File: config.mk
export PLATFORM = ihp-sg13g2
export DESIGN_NAME = amiq_fifo_read_packer
export DESIGN_NICKNAME = d
export VERILOG_FILES = /design/src/rtl/amiq_fifo_read_packer.sv
export SDC_FILE = /design/constraint.sdc
export NUM_CORES = 1
export LEC_CHECK = 0
export ABC_AREA = 1
export BUFFER_PORTS_ARGS = -buffer_cell sg13g2_buf_2
export CORE_UTILIZATION = 40
export CTS_CLUSTER_DIAMETER = 200
export DETAILED_ROUTE_END_ITERATION = 12
export SYNTH_ARGS = -nofsm -noshare
export SYNTH_HDL_FRONTEND = slang
export SYNTH_SLANG_ARGS = --single-unit
File: constraint.sdc
create_clock -name clk -period 3.3 [get_ports clk]
set_input_delay 0.825 -clock clk [delete_from_list [all_inputs] [get_ports clk]]
set_output_delay 0.825 -clock clk [all_outputs]
set_load 0.005 [all_outputs]
File: src/rtl/amiq_fifo_read_packer.sv
// rtl/amiq_fifo_read_packer.sv - packs RATIO consecutive FIFO read words into one wide valid/ready word
// Optional partial-word flush (flush/out_count ports) enabled by `define AMIQ_FIFO_READ_PACKER_FLUSH_EN.
module amiq_fifo_read_packer #(
   parameter int M     = 8,
   parameter int RATIO = 4
) (
   input  logic                       clk,
   input  logic                       rst,
   input  logic                       empty,
   output logic                       rd_en,
   input  logic [M-1:0]               rd_data,
   output logic                       out_valid,
   input  logic                       out_ready,
`ifdef AMIQ_FIFO_READ_PACKER_FLUSH_EN
   input  logic                       flush,
   output logic [$clog2(RATIO+1)-1:0] out_count,
`endif
   output logic [M*RATIO-1:0]         out_data
);

   localparam int CW = $clog2(RATIO+1);
   localparam logic [CW-1:0] FULL = CW'(RATIO);

   logic [CW-1:0]      issued;
   logic [CW-1:0]      captured;
   logic               in_flight;
   logic [M*RATIO-1:0] acc;
   logic               issue_ok;
   logic               fire;
   logic               transfer;

`ifdef AMIQ_FIFO_READ_PACKER_FLUSH_EN
   // A flush waits for the last in-flight word so the partial word is complete.
   assign issue_ok = !flush;
   assign fire     = (captured == FULL) || (flush && !in_flight && (captured != '0));
`else
   assign issue_ok = 1'b1;
   assign fire     = (captured == FULL);
`endif

   assign rd_en    = !empty && (issued < FULL) && issue_ok && !rst;
   assign transfer = fire && (!out_valid || out_ready);

   always_ff @(posedge clk or posedge rst) begin
      if (rst) begin
         issued    <= '0;
         captured  <= '0;
         in_flight <= 1'b0;
         acc       <= '0;
         out_valid <= 1'b0;
         out_data  <= '0;
`ifdef AMIQ_FIFO_READ_PACKER_FLUSH_EN
         out_count <= '0;
`endif
      end else begin
         in_flight <= rd_en;
         if (transfer) begin
            // issued==captured here and no read is outstanding, so nothing is lost.
            issued    <= '0;
            captured  <= '0;
            acc       <= '0;
            out_data  <= acc;
            out_valid <= 1'b1;
`ifdef AMIQ_FIFO_READ_PACKER_FLUSH_EN
            out_count <= captured;
`endif
         end else begin
            if (rd_en) begin
               issued <= issued + 1'b1;
            end
            if (in_flight) begin
               for (int i = 0; i < RATIO; i++) begin
                  if (captured == CW'(i)) begin
                     acc[i*M +: M] <= rd_data;
                  end
               end
               captured <= captured + 1'b1;
            end
            if (out_valid && out_ready) begin
               out_valid <= 1'b0;
            end
         end
      end
   end

endmodule

==> flow_summary_export.csv, run 1 <==
group,metric,value,unit
grt,grt_pass1_wl,14500,um
clock_network,cts.reportedPaths.clkPinSlew,0.03,ns
grt,grt_pass1_vias,2411,
placed_design,placedCellCount,390,
critical_path,cp-start-kind,"primary input",
clock_network,cts_resized,0,
clock_network,cts_made_buffers,17,
timing,fmax,475,MHz
logic_synthesis,synthFlopType,"dfrbpq_1",
floorplanning,taps,0,
status,outcome,"finished, violations left",
logic_synthesis,synth_cell_types,17,
grt,grt_max_degree,17,
timing,holdWs,0.287,ns
timing,setup_ws,1.19,ns
critical_path,crit_path_max_fanout,7,
floorplanning,core_area,0.0139,mm^2
cells_and_area,fin_area,0.00650,mm^2
timing,slew_violations,0,
critical_path,crit_path_end_kind,"output pin",
clock_network,clock_latency,0.33,ns
detailed_routing,vias_per_cell,5.52,
grt,overflow,0,
pwr,p_leak,493,nW
timing,finalHoldViolCount,0,
clock_network,cts_root_buffer,"buf_4",
floorplanning,die_h,154,um
detailed_routing,ant_nets,0,
logic_synthesis,netlist_area,0.00568,mm^2
timing,drv_fanout,1,
min_path,hp-class,"reg2reg",
logic_synthesis,synth_area_leaders,"dfrbpq_1 62%, nand3_1 11%, nand2_1 9.3%, o21ai_1 5.6%, buf_8 4.2%",
detailed_routing,drt-pass1-iter-count,4,
logic_synthesis,yosysSeqAreaShare,0.621,
cells_and_area,antenna_cells,0,
timing,tightest_slew,0.289,ns
logic_synthesis,synth_warnings,1,
timing,post-route-period-util,0.638,
floorplanning,ios,46,
detailed_routing,route.metal3.wl,3860,um
floorplanning,die_area,0.0238,mm^2
cells_and_area,nets,421,
timing,setup_viol,0,
detailed_routing,drc,0,
job,cap_viol_max_count,0,
detailed_routing,metal2_length,4900,um
status,failed_checks,"fanout limit",
cells_and_area,area_growth,14.5,%
logic_synthesis,synthCells,323,
cells_and_area,fin_cells,415,
timing,finalClockSkew,0.00743,ns
clock_network,clockBufferDepth,2,
grt,grt_use_total,0.0545,
critical_path,cp_cell_sequence,"buf_2 > inv_1 > nand2_1 > inv_1 > buf_2",
detailed_routing,wl_per_cell,21.5,um
critical_path,worstPathArrival,1.28,ns
placed_design,io_buffers,45,
placed_design,preCtsSetupSlack,1.18,ns
clock_network,clkSinkCount,72,
critical_path,worst-setup-path-type,"in2out",
clock_network,post-cts-setup-buffers,0,
cells_and_area,layout-drive-gt1-share,0.178,
logic_synthesis,syn_nets,335,
critical_path,cp_slowest_stage_delay,0.14,ns
detailed_routing,num_vias,2291,
detailed_routing,drt_iter0_drc,93,
pwr,cellPowerDensity,448,mW/mm^2
clock_network,htreeDepth,4,
logic_synthesis,synthDominantCellAreaShare,0.621,
logic_synthesis,synth_common_cells,"73 x nand2_1, 72 x dfrbpq_1, 66 x nand3_1",
timing,fin_crit,2.11,ns
timing,max_slew_margin,0.885,
logic_synthesis,synth_top_area_cell,"dfrbpq_1",
floorplanning,die_w,154,um
logic_synthesis,avgSynthCellArea,17.6,um^2
clock_network,holdBufCountCts,0,
timing,setup_tns,0,ns
clock_network,cts_tree,"done",
cells_and_area,fin_util,0.468,
floorplanning,start_util,0.409,
pwr,finalPower,2.91,mW
logic_synthesis,synth.most_common_cell,"nand2_1",
placed_design,place_congestion,0.463,
placed_design,dp_hpwl,6800,um
floorplanning,num_rows,31,
pwr,peakVddDrop,4890,uV
detailed_routing,postRouteWirelength,8930,um
timing,rsz0062_at_grt,"false",
detailed_routing,dr_wl_metal4,176,um
critical_path,cpMaxStageDelayCell,"inv_1",
placed_design,place_area,0.00607,mm^2
grt,antenna_found_initial,0,
critical_path,crit_required,2.47,ns
logic_synthesis,synth_seq_cells,72,
==> cells in the final DEF, fill, tap and decap left out <==
cell / netlist / final
nand2_1: 73 / 73
o21ai_1: 35 / 35
a21oi_1: 2 / 2
buf_2: 4 / 45
nor3_2: 1 / 1
dfrbpq_1: 72 / 72
buf_4: 1 / 1
nand4_1: 1 / 1
buf_8: 10 / 16
nor2_1: 5 / 5
buf_1: 0 / 37
nand2_2: 2 / 2
inv_1: 40 / 48
nor2_2: 4 / 4
nor2b_1: 1 / 1
nor3_1: 1 / 1
inv_2: 5 / 5
nand3_1: 66 / 66
==> critical path: cells and delay by family <==
family,cells,cell delay [ns]
simple gates,1,0.11
buf+inv,4,0.36
==> flip-flops by register name, summed over array words and instances, names as in the netlist <==
signal,flops
acc,32
captured,3
out_valid,1
in_flight,1
issued,3
out_data,32
==> where the power goes <==
part	switching, mW	internal (mW)	total [mW]
combinational	0.301	0.239	0.540
clock	0.227	0.372	0.599
sequential	0.114	1.66	1.78
==> final cells by class <==
class | instances | area, um^2
clock buffer | 17 | 392
clock inverter | 8 | 43.5
fill | 818 | 7390
inverter | 45 | 254
multi-input combinational | 191 | 1610
sequential | 72 | 3530
timing repair buffer | 82 | 677
==> layer usage <==
layer,track usage,up-vias,share of wire
Metal4,0,0,0.020
Metal3,0.0873,37,0.43
Metal1,-,1277,-
Metal5,0,-,0
Metal2,0.137,977,0.55
==> path summary, 6_finish.rpt <==
path / end / slack, ns / depth (start not counted) / startpoint
min: out_data[3] / 0.29 / 2 / out_data[3]
min in group asynchronous: out_data[21] / 0.84 / 2 / rst
max reg2reg: out_data[21] / 1.88 / 7 / captured[0]
max in group asynchronous: out_data[5] / 1.54 / 6 / rst
min reg2reg: out_data[3] / 0.29 / 2 / out_data[3]
max: rd_en / 1.19 / 5 / rst
==> cell families (layout without fill, tap and decap cells) <==
family	count (synthesis)	in the layout	share of synthesized area
AND/OR/NAND/NOR	154	154	0.225
flip-flops	72	72	0.621
buffers and inverters	60	152	0.0952
AO/OA/AOI/OAI	37	37	0.0591
Note: power is estimated with default switching activity, not from simulation.
==> run 2: changes to the inputs <==
Settings changed: ABC_AREA 1 to 0.
Clock period 3.3 ns to 1.8 ns, I/O delays scaled along.
==> run 2 against run 1 <==
The run still ends with fanout limit unresolved. Final area shrank 1.1%. Die area shrank 2.2%. Sequential share of layout area grew 0.63 points. Area after synthesis shrank 2.9%. Critical path depth shrank 3. Combinational power grew 110%. Via count shrank 4.5%. Cell count shrank 18%. Flip-flop and latch count is the same. Routed wire length grew 7.2%. Worst setup slack lost 0.84 ns. Power grew 89%. Critical path type is now reg2out. Largest cell class unchanged. Largest power group unchanged.
==> flow_summary_export.csv, run 2 <==
group,metric,value,unit
logic_synthesis,synth-simple-area-share,0.0895,
logic_synthesis,synthDominantCellAreaShare,0.639,
logic_synthesis,synth_comb_area_leader,"compound AO/OA/AOI/OAI gates",
timing,slew_violations,0,
clock_network,cts_made_buffers,17,
cells_and_area,area_growth,16.6,%
clock_network,cts_tree,"done",
placed_design,place_congestion,0.476,
timing,finalHoldViolCount,0,
floorplanning,taps,0,
floorplanning,ios,46,
clock_network,clockBufferDepth,2,
grt,grt_pass1_wl,15500,um
logic_synthesis,synth_seq_cells,72,
placed_design,dp_hpwl,6910,um
logic_synthesis,synth_cell_types,22,
detailed_routing,postRouteWirelength,9580,um
critical_path,worst-setup-path-type,"reg2out",
detailed_routing,dr_wl_metal4,181,um
pwr,p_leak,465,nW
floorplanning,core_area,0.0133,mm^2
logic_synthesis,synthCells,252,
critical_path,r2r-start,"captured[2]",
cells_and_area,antenna_cells,0,
logic_synthesis,synth_common_cells,"72 x dfrbpq_1, 34 x a21oi_1, 34 x o21ai_1",
timing,max_slew_margin,0.857,
timing,post-route-period-util,0.801,
clock_network,cts_root_buffer,"buf_4",
detailed_routing,metal2_length,5090,um
critical_path,ff2ff_path_depth,5,
min_path,hp-class,"in2reg",
logic_synthesis,synth.most_common_cell,"dfrbpq_1",
logic_synthesis,yosysSeqAreaShare,0.639,
min_path,min_to,"in_flight",
min_path,hold_depth,2,
logic_synthesis,synth_area_leaders,"dfrbpq_1 64%, mux2_1 11%, a21oi_1 5.6%, o21ai_1 5.6%, nand3_1 3.3%",
critical_path,cp_slowest_stage_delay,0.31,ns
logic_synthesis,synthFlopType,"dfrbpq_1",
detailed_routing,ant_nets,0,
placed_design,place_area,0.00599,mm^2
timing,drv_fanout,1,
critical_path,critical-path-top-delay-family,"simple AND/OR/NAND/NOR gates",
detailed_routing,drt-pass1-iter-count,4,
critical_path,cp_cell_sequence,"nor3_1 > buf_2",
clock_network,cts.reportedPaths.clkPinSlew,0.03,ns
detailed_routing,drt_iter0_drc,129,
detailed_routing,wl_per_cell,28.2,um
clock_network,clkSinkCount,72,
detailed_routing,drc,0,
floorplanning,die_h,152,um
floorplanning,die_area,0.0232,mm^2
pwr,peakVddDrop,7940,uV
timing,finalClockSkew,0.00784,ns
grt,overflow,0,
grt,antenna_found_initial,0,
critical_path,reg2reg_slack,0.54,ns
detailed_routing,route.metal3.wl,4310,um
status,outcome,"finished, violations left",
timing,rsz0062_at_grt,"false",
floorplanning,start_util,0.415,
critical_path,cp-start-kind,"register",
cells_and_area,most-common-layout-cells,"72 x dfrbpq_1, 49 x buf_2, 34 x o21ai_1, 34 x a21oi_1, 34 x buf_1",
logic_synthesis,synth_compound_area_frac,0.114,
cells_and_area,fin_util,0.484,
clock_network,post-cts-setup-buffers,0,
cells_and_area,fin_area,0.00643,mm^2
cells_and_area,layout-drive-gt1-share,0.200,
cells_and_area,top_regs,"acc: 32 flops, out_data: 32 flops",
critical_path,r2r-end,"acc[17]",
grt,grt_pass1_vias,2338,
critical_path,crit_path_max_fanout,6,
pwr,cellPowerDensity,857,mW/mm^2
critical_path,cpMaxStageDelayCell,"nor3_1",
logic_synthesis,synthXorXnorAreaFrac,0.00789,
min_path,min_from,"empty",
critical_path,crit_path_end_kind,"output pin",
clock_network,clock_latency,0.34,ns
floorplanning,die_w,152,um
timing,fin_crit,1.44,ns
logic_synthesis,syn_nets,264,
timing,setup_tns,0,ns
cells_and_area,seq_area,0.00353,mm^2
cells_and_area,fillers,754,
critical_path,crit_buf_inv,1,
logic_synthesis,synth_mux_area_frac,0.105,
grt,grt_use_total,0.0600,
cells_and_area,multi_input_area,0.00175,mm^2
status,failed_checks,"fanout limit",
cells_and_area,nets,346,
job,cap_viol_max_count,0,
logic_synthesis,synth_warnings,1,
grt,grt_max_degree,17,
critical_path,worstPathArrival,0.99,ns
timing,tightest_slew,0.358,ns
logic_synthesis,netlist_area,0.00552,mm^2
logic_synthesis,avgSynthCellArea,21.9,um^2
timing,setup_viol,0,
placed_design,io_buffers,45,
critical_path,crit_required,1.35,ns
logic_synthesis,synth_top_area_cell,"dfrbpq_1",
detailed_routing,vias_per_cell,6.43,
clock_network,holdBufCountCts,0,
floorplanning,num_rows,30,
clock_network,htreeDepth,4,
clock_network,cts_resized,0,
timing,fmax,693,MHz
detailed_routing,num_vias,2187,
cells_and_area,final_common_cell,"dfrbpq_1",
## run 2: cell types whose count changed in the layout (fill, tap and decap cells not counted), moves of 4 or more
cell | previous run | this run
buf_2 | 45 | 49
inv_1 | 48 | 12
mux2_1 | 0 | 32
nand4_1 | 1 | 16
nand3_1 | 66 | 20
a21oi_1 | 2 | 34
nand2_1 | 73 | 2
nand2b_1 | 0 | 4
inv_2 | 5 | 1
## run 2: area by class of cell
type                    count  area share
inverters                   5     0.00451
flip-flops and latches     72       0.549
multi-input cells         155       0.272
repair buffers             83       0.108
clock inverters             8     0.00677
clock buffers              17      0.0609
## run 2: cell families (layout without fill, tap and decap cells)
family / after synthesis / after routing
compound gates: 69 / 69
xor+xnor: 3 / 3
buf+inv: 25 / 113
flops: 72 / 72
mux: 32 / 32
simple gates: 51 / 51
## run 2: worst max path at each step
| stage | start | endpoint | slack [ns] | cells past startpoint |
|---|---|---|---|---|
| 6_report | issued[2] | rd_en | 0.36 | 2 |
| 3_3_place_gp | empty | rd_en | 0.44 | 3 |
| 3_5_place_dp | empty | rd_en | 0.37 | 3 |
| 2_1_floorplan | rst | acc[0] | 0.52 | 1 |
| 4_1_cts | issued[2] | rd_en | 0.34 | 2 |
| 5_1_grt | issued[2] | rd_en | 0.26 | 2 |
## run 2: report_power, final
part           internal (mW)  switching, mW
Sequential              3.04          0.221
Clock                  0.683          0.436
Combinational          0.568          0.566
## run 2: metrics by stage
| stage | hold slack [ns] | cells | power, mW | setup WS [ns] |
|---|---|---|---|---|
| after floorplan | 0.268 | 252 | 3.99 | 0.517 |
| after global routing | 0.291 | 340 | 5.81 | 0.258 |
| after detailed placement | 0.285 | 315 | 4.42 | 0.372 |
| after CTS | 0.288 | 340 | 5.56 | 0.336 |
| final | 0.302 | 340 | 5.51 | 0.358 |
| after global placement | 0.290 | 315 | 4.40 | 0.438 |
## run 2: per-layer routing
| layer | GRT usage | vias to the layer above | share of wire |
|---|---|---|---|
| Metal2 | 0.155 | 1024 | 0.53 |
| Metal5 | 0 | - | 0 |
| Metal3 | 0.0923 | 26 | 0.45 |
| Metal1 | - | 1137 | - |
| Metal4 | 0 | 0 | 0.019 |
==> run 3: changes to the inputs <==
Clock period 1.8 ns to 1.2 ns, I/O delays scaled along.
==> run 3 against run 2 <==
The flow still finishes with violations (fanout limit). Clock power rose by 47%. Critical path type is now reg2reg. Clock skew shrank 0.0035 ns. Flip-flop and latch count stayed put. Cell count is 3.8% higher. Largest cell class unchanged. Critical endpoint is now acc[5]. Clock-buffer cell count unchanged. Via count decreased by 0.37%. Largest power group unchanged.
==> flow_summary_export.csv, run 3 (same netlist as run 2, synthesis figures left out) <==
group,metric,value,unit
status,outcome,"finished, violations left",
status,failed_checks,"fanout limit",
timing,post-route-period-util,0.905,
clock_network,holdBufCountCts,0,
detailed_routing,wl_per_cell,26.4,um
detailed_routing,postRouteWirelength,9310,um
clock_network,cts_root_buffer,"buf_4",
detailed_routing,metal2_length,5040,um
critical_path,r2r-end,"acc[5]",
detailed_routing,drt_iter0_drc,118,
grt,grt_use_total,0.0581,
detailed_routing,route.metal3.wl,4180,um
detailed_routing,drc,0,
cells_and_area,layout-drive-gt1-share,0.227,
clock_network,post-cts-setup-buffers,0,
critical_path,worst-setup-path-type,"reg2reg",
floorplanning,core_area,0.0133,mm^2
critical_path,cp_cell_sequence,"buf_1 > or2_1 > buf_1 > o21ai_1 > a21oi_1",
floorplanning,num_rows,30,
critical_path,startpoint,"captured[0]",
critical_path,cpMostUsedCell,"buf_1",
critical_path,crit_path_end_kind,"register",
cells_and_area,fin_area,0.00658,mm^2
timing,finalHoldViolCount,0,
placed_design,place_area,0.00615,mm^2
grt,grt_max_degree,17,
critical_path,ff2ff_path_depth,5,
job,cap_viol_max_count,0,
placed_design,placedCellCount,328,
cells_and_area,antenna_cells,0,
min_path,min_to,"acc[1]",
cells_and_area,nets,359,
critical_path,cp_slowest_stage_delay,0.25,ns
clock_network,cts_resized,0,
detailed_routing,vias_per_cell,6.17,
cells_and_area,fin_cells,353,
timing,finalClockSkew,0.00439,ns
critical_path,worstPathArrival,1.29,ns
placed_design,preCtsSetupSlack,0.0449,ns
placed_design,place_congestion,0.476,
min_path,min_from,"rd_data[1]",
critical_path,cpMaxStageDelayCell,"dfrbpq_1",
detailed_routing,ant_nets,0,
placed_design,io_buffers,45,
grt,grt_pass1_wl,15000,um
cells_and_area,area_growth,19.3,%
clock_network,htreeDepth,4,
critical_path,crit_required,1.40,ns
clock_network,cts_made_buffers,17,
critical_path,reg2reg_slack,0.11,ns
pwr,finalPower,8.29,mW
timing,setup_tns,0,ns
timing,slew_violations,0,
timing,tightest_slew,0.268,ns
floorplanning,taps,0,
clock_network,clock_latency,0.33,ns
floorplanning,die_w,152,um
grt,grt_pass1_vias,2366,
clock_network,cts_tree,"done",
placed_design,dp_hpwl,6980,um
min_path,hp-class,"in2reg",
clock_network,clkSinkCount,72,
clock_network,clockBufferDepth,2,
detailed_routing,drt-pass1-iter-count,4,
floorplanning,die_area,0.0232,mm^2
floorplanning,die_h,152,um
cells_and_area,most-common-layout-cells,"72 x dfrbpq_1, 58 x buf_2, 35 x buf_1",
detailed_routing,dr_wl_metal4,91,um
clock_network,cts.reportedPaths.clkPinSlew,0.03,ns
grt,antenna_found_initial,0,
cells_and_area,final_common_cell,"dfrbpq_1",
timing,max_slew_margin,0.893,
min_path,hold_depth,3,
floorplanning,ios,46,
timing,rsz0062_at_grt,"false",
critical_path,cp-start-kind,"register",
timing,drv_fanout,1,
cells_and_area,top_regs,"acc: 32 flops, out_data: 32 flops",
critical_path,r2r-start,"captured[0]",
pwr,p_leak,458,nW
detailed_routing,num_vias,2179,
timing,setup_viol,0,
pwr,cellPowerDensity,1260,mW/mm^2
timing,fmax,920,MHz
timing,fin_crit,1.09,ns
critical_path,crit_path_max_fanout,8,
timing,setup_ws,0.114,ns
grt,overflow,0,
pwr,peakVddDrop,10500,uV
floorplanning,start_util,0.415,
[run 3: how the worst max path moves through the flow]
stage	cells after the start	to	slack [ns]
after floorplan	1	acc[0]	0.07
after global placement	6	out_data[20]	0.08
after detailed placement	6	out_data[22]	0.04
after CTS	5	acc[5]	0.12
after global routing	5	acc[5]	0.004
final	5	acc[5]	0.11
[run 3: worst max-delay path: cells and delay by family, from the launching register on]
kind | cells | cell delay (ns)
buffers and inverters | 2 | 0.37
AND/OR/NAND/NOR | 1 | 0.12
AO/OA/AOI/OAI | 2 | 0.21
flip-flops | 1 | 0.25
[run 3: area by class of cell]
class	instances	area [um^2]
Clock buffer	17	392
Fill cell	745	6700
Timing Repair Buffer	96	842
Multi-Input combinational cell	155	1750
Inverter	5	29.0
Sequential cell	72	3530
Clock inverter	8	43.5
[run 3: power by group]
part	total, mW	internal [mW]	switching, mW
combinational	1.77	0.908	0.859
clock	1.65	1.02	0.624
sequential	4.88	4.56	0.321
[run 3: metal layers]
metal	global-route usage	vias to the layer above	part of all wire
Metal3	0.0925	18	0.45
Metal5	0	-	0
Metal4	0	0	0.0098
Metal2	0.147	988	0.54
Metal1	-	1173	-
[run 3: stage by stage]
stage	utilization	hold slack, ns
2_1_floorplan	-	0.268
3_3_place_gp	0.463	0.287
3_5_place_dp	0.463	0.284
4_1_cts	0.495	0.172
5_1_grt	0.495	0.161
6_report	0.495	0.179
